## src/rtl/rob_pkg.sv

```systemverilog
// Shared definitions for the reorder buffer and its consumers (reservation
// station). Holds default widths, the entry layout and the tag type.
package rob_pkg;
    localparam int ROB_ROW_COUNT = 64;
    localparam int REG_W         = 6;
    localparam int DATA_W        = 32;
    localparam int TAG_W         = $clog2(ROB_ROW_COUNT);

    // Tag handed out at allocation and used by RS operand lookups
    typedef logic [TAG_W-1:0] rob_tag_t;

    // One ROB row: valid while in flight, done once its result is written back
    typedef struct packed {
        logic              valid;
        logic              done;
        logic [REG_W-1:0]  dest;
        logic [DATA_W-1:0] value;
    } rob_entry_t;
endpackage

```

## src/rtl/rob_ptr.sv

```systemverilog
// Wrap-bit pointer: low bits index the ROB row, MSB toggles on each wrap so
// head/tail comparison can tell full from empty.
module rob_ptr #(
    parameter int W = 7
) (
    input  logic         clk,
    input  logic         reset,
    input  logic         clear,
    input  logic         inc,
    output logic [W-1:0] ptr
);
    logic [W-1:0] ptr_reg;

    // Pointer register: clear wins over increment
    always_ff @(posedge clk) begin
        if (reset || clear) begin
            ptr_reg <= '0;
        end else if (inc) begin
            ptr_reg <= ptr_reg + 1'b1;
        end
    end

    assign ptr = ptr_reg;
endmodule

```

## src/rtl/reorder_buffer.sv

```systemverilog
// Circular reorder buffer: in-order allocate, tagged writeback from the CDB,
// two combinational operand lookups and in-order single retire per cycle.
// Optional feature macro ROB_WB_BYPASS_EN forwards a same-cycle writeback to
// the lookup ports and to the commit port.
module reorder_buffer
    import rob_pkg::*;
#(
    parameter int ROB_ROW_COUNT = rob_pkg::ROB_ROW_COUNT,
    parameter int REG_W         = rob_pkg::REG_W,
    parameter int DATA_W        = rob_pkg::DATA_W,
    localparam int TAG_W        = $clog2(ROB_ROW_COUNT)
) (
    input  logic              clk,
    input  logic              reset,
    input  logic              alloc_valid,
    input  logic [REG_W-1:0]  alloc_dest,
    output logic              alloc_ready,
    output logic [TAG_W-1:0]  alloc_tag,
    input  logic              wb_valid,
    input  logic [TAG_W-1:0]  wb_tag,
    input  logic [DATA_W-1:0] wb_value,
    input  logic [TAG_W-1:0]  rd_tag0,
    input  logic [TAG_W-1:0]  rd_tag1,
    output logic              rd_ready0,
    output logic              rd_ready1,
    output logic [DATA_W-1:0] rd_value0,
    output logic [DATA_W-1:0] rd_value1,
    output logic              commit_valid,
    output logic [REG_W-1:0]  commit_dest,
    output logic [DATA_W-1:0] commit_value,
    input  logic              commit_ready,
    input  logic              flush,
    output logic [TAG_W:0]    count,
    output logic              empty,
    output logic              full
);
    typedef struct packed {
        logic              valid;
        logic              done;
        logic [REG_W-1:0]  dest;
        logic [DATA_W-1:0] value;
    } entry_t;

    entry_t           entries [ROB_ROW_COUNT];
    logic [TAG_W:0]   head_ptr;
    logic [TAG_W:0]   tail_ptr;
    logic [TAG_W:0]   count_reg;
    logic [TAG_W-1:0] head_idx;
    logic [TAG_W-1:0] tail_idx;
    logic             alloc_fire;
    logic             commit_fire;
    logic             wb_hit;
    logic             head_byp;
    entry_t           head_entry;

    assign head_idx   = head_ptr[TAG_W-1:0];
    assign tail_idx   = tail_ptr[TAG_W-1:0];
    assign head_entry = entries[head_idx];

    assign full  = (head_idx == tail_idx) && (head_ptr[TAG_W] != tail_ptr[TAG_W]);
    assign empty = (head_ptr == tail_ptr);

    // Allocation only looks at full: a retire in the same cycle frees nothing yet
    assign alloc_ready = !full;
    assign alloc_tag   = tail_idx;
    assign alloc_fire  = alloc_valid && !full && !flush;

    // Writebacks to rows not in flight are dropped
    assign wb_hit = wb_valid && entries[wb_tag].valid;

`ifdef ROB_WB_BYPASS_EN
    assign head_byp = wb_hit && (wb_tag == head_idx);
`else
    assign head_byp = 1'b0;
`endif

    // Commit port; dest/value read as zero whenever nothing is retireable
    always_comb begin
        commit_valid = head_entry.valid && (head_entry.done || head_byp);
        commit_dest  = '0;
        commit_value = '0;
        if (commit_valid) begin
            commit_dest  = head_entry.dest;
            commit_value = head_byp ? wb_value : head_entry.value;
        end
    end

    assign commit_fire = commit_valid && commit_ready && !flush;

    rob_ptr #(.W(TAG_W + 1)) u_head (
        .clk   (clk),
        .reset (reset),
        .clear (flush),
        .inc   (commit_fire),
        .ptr   (head_ptr)
    );

    rob_ptr #(.W(TAG_W + 1)) u_tail (
        .clk   (clk),
        .reset (reset),
        .clear (flush),
        .inc   (alloc_fire),
        .ptr   (tail_ptr)
    );

    // Occupancy tracks allocations minus retirements
    always_ff @(posedge clk) begin
        if (reset || flush) begin
            count_reg <= '0;
        end else begin
            count_reg <= count_reg + (TAG_W + 1)'(alloc_fire) - (TAG_W + 1)'(commit_fire);
        end
    end

    assign count = count_reg;

    // Entry storage: reset wipes everything, flush only drops valid bits
    always_ff @(posedge clk) begin
        if (reset) begin
            for (int i = 0; i < ROB_ROW_COUNT; i++) begin
                entries[i] <= '0;
            end
        end else if (flush) begin
            for (int i = 0; i < ROB_ROW_COUNT; i++) begin
                entries[i].valid <= 1'b0;
            end
        end else begin
            if (alloc_fire) begin
                entries[tail_idx] <= '{valid: 1'b1, done: 1'b0, dest: alloc_dest, value: '0};
            end
            if (wb_hit) begin
                entries[wb_tag].done  <= 1'b1;
                entries[wb_tag].value <= wb_value;
            end
            if (commit_fire) begin
                entries[head_idx].valid <= 1'b0;
            end
        end
    end

    // Operand lookup ports, identical logic replicated per port
    logic [TAG_W-1:0]  rd_tag_arr   [2];
    logic              rd_ready_arr [2];
    logic [DATA_W-1:0] rd_value_arr [2];

    assign rd_tag_arr[0] = rd_tag0;
    assign rd_tag_arr[1] = rd_tag1;
    assign rd_ready0     = rd_ready_arr[0];
    assign rd_ready1     = rd_ready_arr[1];
    assign rd_value0     = rd_value_arr[0];
    assign rd_value1     = rd_value_arr[1];

    generate
        for (genvar gi = 0; gi < 2; gi++) begin : g_lookup
            entry_t rd_entry;
            logic   rd_byp;

            assign rd_entry = entries[rd_tag_arr[gi]];
`ifdef ROB_WB_BYPASS_EN
            assign rd_byp = wb_hit && (wb_tag == rd_tag_arr[gi]);
`else
            assign rd_byp = 1'b0;
`endif

            // Ready when in flight and done (or being written back right now)
            always_comb begin
                rd_ready_arr[gi] = rd_entry.valid && (rd_entry.done || rd_byp);
                rd_value_arr[gi] = '0;
                if (rd_ready_arr[gi]) begin
                    rd_value_arr[gi] = rd_byp ? wb_value : rd_entry.value;
                end
            end
        end
    endgenerate
endmodule

```

## config.mk

```make
export PLATFORM = asap7
export DESIGN_NAME = reorder_buffer
export DESIGN_NICKNAME = d
export VERILOG_FILES = /design/src/rtl/rob_pkg.sv /design/src/rtl/rob_ptr.sv /design/src/rtl/reorder_buffer.sv
export SDC_FILE = /design/constraint.sdc
export NUM_CORES = 2
export LEC_CHECK = 0
export ABC_AREA = 1
export BUFFER_PORTS_ARGS = -buffer_cell BUFx2_ASAP7_75t_R
export CORE_MARGIN = 2
export CORE_UTILIZATION = 35
export CORNER = BC
export CTS_BUF_LIST = BUFx16f_ASAP7_75t_R
export DETAILED_ROUTE_END_ITERATION = 7
export RECOVER_POWER = 100
export SETUP_SLACK_MARGIN = 5.0
export SLEW_MARGIN = 15
export SYNTH_ARGS = -nofsm -noshare
export SYNTH_HDL_FRONTEND = slang
export SYNTH_SLANG_ARGS = --single-unit
export TNS_END_PERCENT = 10
```

## constraint.sdc

```tcl
# times in ps, capacitances in fF
create_clock -name clk -period 1170 [get_ports clk]
set_clock_uncertainty 5 [all_clocks]
set_input_delay 58.5 -clock clk [delete_from_list [all_inputs] [get_ports clk]]
set_output_delay 58.5 -clock clk [all_outputs]
set_load 2 [all_outputs]
```

== Word-level counts from Yosys, hierarchy flattened ==
Memories as Yosys holds them, arrays and structs flattened. A register that Yosys moved wholly into a read port is not among the register bits.
Index checks and enable logic that the tools add are counted.

* Memories: 1
* Input bits: 62
* Register bits: 21
* Memory bits (writable): 2560
* Word-level logic and storage cells: 186

* Multiplexer cells: 96
* Reduce and logical (&&, ||, !) cells: 15
* Equality and inequality tests: 3
* $add $sub $neg: 4
* Bitwise gates (word level): 64

{| class="wikitable"
|+ Memories
! name !! depth !! width !! read ports !! clocked after Yosys merged registers in !! write ports !! RTL line !! RTL
|-
| entries || 64 || 40 || 4 || 1 || 64 || reorder_buffer.sv:44 || <nowiki>entry_t entries [ROB_ROW_COUNT];</nowiki>
|}

{| class="wikitable"
|+ Operator list
! cell !! number
|-
| 40-bit 2-to-1 mux || 3
|-
| 40-bit OR reduction || 3
|-
| 32-bit 2-to-1 mux || 3
|-
| 1-bit 2-to-1 mux || 81
|-
| 1-bit bitwise OR || 64
|-
| 6-bit 2-to-1 mux || 6
|-
| 7-bit by 1-bit adder with 7-bit output, second input constant || 2
|-
| 1-bit logical AND || 9
|-
| 7-bit by 1-bit adder with 7-bit output || 1
|-
| 7-bit == test || 1
|-
| 7-bit by 1-bit subtractor with 7-bit output || 1
|-
| 6-bit == test || 1
|-
| 2-bit 2-to-1 mux || 2
|-
| 3-bit 2-to-1 mux || 1
|-
| 1-bit zero test || 2
|-
| 1-bit logical OR || 1
|-
| 1-bit != test || 1
|}

== Depth between registers and ports, before layout ==
* Depth in word-level cells: 11
* Mapped depth: 21
* Mapped depth without buffers: 19

== Modules after synthesis ==
Synthesis repeated with hierarchy kept, for this count alone.

* Cell total of the unflattened synthesis: 20407
* Area total of the unflattened synthesis: 2571.212 um^2

{| class="wikitable"
|+ By module, submodules not included
! module !! cells each !! times used !! area an instance (um^2) !! sequential area each (um^2)
|-
| reorder_buffer || 20325 || 1 || 2560.598 || 748.537
|-
| rob_ptr || 41 || 2 || 5.307 || 2.041
|}

== Least setup slack after synthesis ==
OpenSTA, ideal clock, no wires.

* Path type: reg-to-reg
* From: register (tool-made name)
* To: register count_reg[6] (netlist: count[6])
* Path slack: 777.9 ps
* Data arrival time: 372.0 ps
* Required time: 1149.9 ps
* Stages on the path, launching flop included: 20
* Clock period less this slack: 392.1 ps
* Cells stage by stage: DFFHQNx1 BUFx2 INVx1 BUFx3 BUFx2 AOI21x1 AOI21x1 AOI21x1 NAND2x1 AOI21x1 OAI21x1 NAND2x1 AOI21x1 FAx1 NOR2x1 AND3x1 AND3x1 AOI21x1 AOI21x1 OA21x2

{| class="wikitable"
|+ RTL lines
! what !! RTL line !! RTL
|-
| end signal, assigned || reorder_buffer.sv:111 || <nowiki>count_reg <= count_reg + (TAG_W + 1)'(alloc_fire) - (TAG_W + 1)'(commit_fire);</nowiki>
|-
| end, declared || reorder_buffer.sv:47 || <nowiki>logic [TAG_W:0] count_reg;</nowiki>
|}

== Final worst setup path ==
* From: input rd_tag1[0]
* To: output rd_value1[24]

* Cells in the longest elaborated chain, start to end: 3

{| class="wikitable"
|+ Ends and longest elaborated chain
! what !! RTL line !! RTL
|-
| start, declared || reorder_buffer.sv:23 || <nowiki>input logic [TAG_W-1:0] rd_tag1,</nowiki>
|-
| memory read 64 x 40 bit (*) || n/a ||
|-
| 1-bit logical AND || reorder_buffer.sv:167 || <nowiki>rd_ready_arr[gi] = rd_entry.valid && (rd_entry.done || rd_byp);</nowiki>
|-
| 32-bit 2-to-1 mux (*) || reorder_buffer.sv:169 || <nowiki>if (rd_ready_arr[gi]) begin</nowiki>
|-
| end, declared || reorder_buffer.sv:27 || <nowiki>output logic [DATA_W-1:0] rd_value1,</nowiki>
|}

Mark *: on every way between the ends. The rest lies on a longest branch, timed or not.

==> impl_summary.md <==
Final layout
Counting flops per register, the top entry is entries. Of the cells placed in the final design, the portion with a size suffix greater than 1 is roughly 10%. The synthesis-to-layout area growth is -0.7869%. The final layout contains approximately 20000 nets. The register with the most flip-flops in the layout has roughly 2600 of them. The number of antenna diodes is 0. The final core area utilization is a little over a third.

STA
The post-layout worst setup margin is 153.1 ps. Measured against its own limit, the worst slew margin works out to -70.68%. The number of hold violations in the final report is 0. The minimum period implied by the final worst setup slack is 1017 ps.

The final-layout setup total negative slack is 0 ps. Setup violations remaining at the end of the flow were counted as 0. The measured slew at the worst slew-check pin is between 500 and 600 ps. Based on the critical path, the design can be clocked at up to slightly below 1000 MHz. Hold is met by approximately 25 ps. Setup repair after global routing left no endpoint under its margin. Of the available clock period, the critical path in the final layout requires around 87%. The number of max-slew violations in the final report is around 700.

Floorplan
The core region is around 0.0074 mm2. The die is roughly 90 um tall. The overall die area is between 0.008 and 0.009 mm2. The I/O pin count is about 180. The standard-cell row count is around 320. The initial standard-cell utilization of the core is 35.09%. The horizontal die dimension is ~90 um.

Outcome
The checks that failed: capacitance limit, slew limit. The run finished, with violations left.

Synthesis
The most used flip-flop cell after synthesis is DFFHQNx1_ASAP7_75t_R. For this run, the number of Yosys warnings is 1. The largest total area in the synthesized netlist belongs to DFFHQNx1_ASAP7_75t_R. By area the synthesized netlist is led by DFFHQNx1_ASAP7_75t_R, AO21x1_ASAP7_75t_R, NAND3x1_ASAP7_75t_R, OAI21x1_ASAP7_75t_R, BUFx2_ASAP7_75t_R. The synthesized netlist devotes between 40 and 50% of its cell area to compound gates.

Of the total synthesized cell area, the portion taken by AND, OR, NAND and NOR gates is around 18%. After synthesis the netlist holds a flip-flop and latch count of around 2600. The area share of the leading cell type in the synthesized netlist is ~29%. Synthesis produced a netlist with a net count of approximately 21000. The part of the Yosys area used for sequential elements is 29.12%. The mapped netlist covers roughly 0.0026 mm2.

For this run, asynchronously set or reset flops after synthesis account for 0%. The synthesized netlist devotes 0.007881% of its cell area to adder and majority cells. By count the netlist is led by AO21x1_ASAP7_75t_R, DFFHQNx1_ASAP7_75t_R, OAI21x1_ASAP7_75t_R, NAND3x1_ASAP7_75t_R, BUFx2_ASAP7_75t_R. The most frequent cell after synthesis is AO21x1_ASAP7_75t_R. The cell count after synthesis is 21120.

The largest family of logic cells by synthesized area is compound AO/OA/AOI/OAI gates. The post-synthesis share of cell area spent on xor and xnor gates is 0.06811%. The per-instance average area after synthesis is ~0.12 um2. The number of different library cells in the post-synthesis netlist is 38.

Clock tree
Buffers inserted during clock tree synthesis total 147. The level count of the clock H-tree is 4. For this design, the CTS-stage hold fixing added 79 buffers.

After clock tree synthesis, the repair step resized 0 gates. The longest clock path from root to sink contains 4 buffers. Clock tree synthesis found a total of 2587 sinks. TritonCTS built the clock tree.

The number of setup buffers added after CTS is 0. The insertion delay of the later-clocked pin in the worst-skew pair is around 110 ps. After clock tree synthesis, the clock-pin slew on the worst setup and hold paths is roughly 16 ps. The cell chosen for the clock root is BUFx16f_ASAP7_75t_R.

Detailed routing
The count of antenna-violating nets left after detailed routing is 0. The vias after detailed routing is 223200. Routed signal wires occupy layers up through M7. In the routed design, unresolved DRC markers number 0. The average vias per placed instance is roughly 11.

The count of TritonRoute iterations in the first routing pass is 6. The detail-routed net length per standard cell is approximately 5 um. For this block, wires on M2 add up to ~33 mm. The wire length on M3 is approximately 47 mm. Summed over all layers, the routed wires come to 104.2 mm.

After the first detailed-routing iteration, the DRC count stood at roughly 5700. Wire segments on M4 add up to about 20 mm in the final route.

Worst setup path
The startpoint kind of the worst setup timing path is a primary input. STA puts the critical path data required time at about 1100 ps. The launch point of the critical path is rd_tag1[0]. The endpoint arrival time on the critical path is ~950 ps. The critical path in this run is classified as in2out. In this run the register-to-register setup slack is about 430 ps. In this run the worst path has a maximum fanout of 77. The kind of end point of the critical path is an output pin.

GRT
The number of global-route vias before repair is 181800. Entering global routing, the biggest net connects 136 pins. The first global-routing pass estimated approximately 140 mm of wire. The total overflow left after global routing is 0. The all-layer global routing usage is 14.60%.

Power and ir drop
Sequential cells account for approximately 47% of the total power. The share of total power dissipated in the clock network is between 30% and 40%. For this design the static power due to leakage is approximately 1600 nW. The power after layout is 7.083 mW. The part of the total power dissipated in combinational logic is 16.0%. Cell internal power was estimated by the tool at between 4 and 5 mW. Net switching is between 20% and 30% of the power.

The power density over the cells is ~2800 mW/mm2. Across the VDD grid, the largest voltage drop is 0.001753 V. The net switching component of the power is between 2 and 2.5 mW.

Min path
The startpoint identified for the worst hold timing path is wb_valid. The type of the most critical hold path is in2reg.

Placement
Buffers placed on the I/O ports in this run total between 150 and 200. The placer's final routability congestion estimate is a little over 0.6. The worst slack at placement is between 300 and 400 ps. The HPWL after detailed placement is roughly 60 mm.

Run
The tool flagged a number of max-cap violations equal to 6.
-- power by group through the flow --
| stage | Combinational [mW] | Clock [mW] | Sequential, mW |
|---|---|---|---|
| 3_3_place_gp | 1.07 | 0 | 3.45 |
| 3_5_place_dp | 1.08 | 0 | 3.45 |
| 6_report | 1.13 | 2.62 | 3.33 |
| 2_1_floorplan | 0.835 | 0 | 3.45 |
| 5_1_grt | 1.13 | 2.69 | 3.33 |
| 4_1_cts | 1.09 | 2.60 | 3.34 |
-- cell usage in the layout (no fill, tap or decap), types with 3 or more instances in the layout --
cell type             synthesis  final
AND2x2_ASAP7_75t_R          181    181
AND3x1_ASAP7_75t_R          125    118
AND3x4_ASAP7_75t_R            0      7
AND4x1_ASAP7_75t_R            9      9
AO21x1_ASAP7_75t_R         7784   7784
AO221x1_ASAP7_75t_R         129    129
AO22x1_ASAP7_75t_R          396    396
AO32x1_ASAP7_75t_R          226    226
AOI211x1_ASAP7_75t_R         44     44
AOI21x1_ASAP7_75t_R         249    249
BUFx16f_ASAP7_75t_R           0    192
BUFx2_ASAP7_75t_R          1958    406
BUFx3_ASAP7_75t_R           496    237
BUFx4_ASAP7_75t_R             7      3
BUFx6f_ASAP7_75t_R            1     95
BUFx8_ASAP7_75t_R             0      6
DFFHQNx1_ASAP7_75t_R       2587   2581
DFFHQNx3_ASAP7_75t_R          0      5
INVx1_ASAP7_75t_R           798    807
INVx2_ASAP7_75t_R            13     52
INVx3_ASAP7_75t_R             0     32
INVx5_ASAP7_75t_R             0      4
INVx8_ASAP7_75t_R             0      4
NAND2x1_ASAP7_75t_R         781    781
NAND3x1_ASAP7_75t_R        2143   2143
NOR2x1_ASAP7_75t_R          150    158
OA211x2_ASAP7_75t_R         109    109
OA21x2_ASAP7_75t_R          573    573
OAI21x1_ASAP7_75t_R        2253   2253
OR2x2_ASAP7_75t_R            59     59
OR3x1_ASAP7_75t_R             6      6
OR4x1_ASAP7_75t_R             3      3
XNOR2x2_ASAP7_75t_R           5      5
XOR2x2_ASAP7_75t_R            6      6
-- cell type report --
class                   instances  area, um2
clock buffers                 160      51.32
clock inverters                92      6.605
fillers                     34610       4811
inverters                     811      35.95
multi-input cells           15250       1613
flip-flops and latches       2587      754.5
well taps                    1116      32.54
repair buffers                779      75.80
-- stage by stage --
step / std cells / cell area [um2]
finish: 20800 / 2570
global placement: 20430 / 2501
detailed placement: 20440 / 2504
floorplan: 21120 / 2590
CTS: 20770 / 2568
global route: 20800 / 2570
-- kinds of logic (layout without fill, tap and decap cells) --
logic type / Yosys count / in the layout
adder cells (fa/ha/maj): 1 / 1
AO/OA/AOI/OAI: 11770 / 11770
AND/OR/NAND/NOR: 3470 / 3470
buffers and inverters: 3277 / 1842
XOR/XNOR: 11 / 11
flip-flops: 2587 / 2587
-- final timing paths --
kind | endpoint | depth (start not counted)
worst min register to register | entries[47][11] | 1
worst max register to register | count[6] | 18
worst min-delay path | entries[23][38] | 5
worst max-delay path | rd_value1[24] | 14
-- per-layer routing --
metal / global-route usage [%] / vias to the layer above
M3: 28.13 / 23740
M7: 0.01488 / -
M1: - / 72440
M2: 31.84 / 124400
M6: 0.1621 / 12
M4: 8.129 / 2436
M5: 3.279 / 112
-- critical path, stage by stage --
cell and delay, ps:
BUFx8_ASAP7_75t_R 25, INVx1_ASAP7_75t_R 246, BUFx2_ASAP7_75t_R 107, AO21x1_ASAP7_75t_R 26, AO21x1_ASAP7_75t_R 15, OAI21x1_ASAP7_75t_R 7
AO21x1_ASAP7_75t_R 23, AO221x1_ASAP7_75t_R 24, NAND2x1_ASAP7_75t_R 12, BUFx2_ASAP7_75t_R 30, INVx1_ASAP7_75t_R 100, BUFx2_ASAP7_75t_R 75
AOI211x1_ASAP7_75t_R 68, BUFx2_ASAP7_75t_R 31
Power figures use the tool's default switching activity.
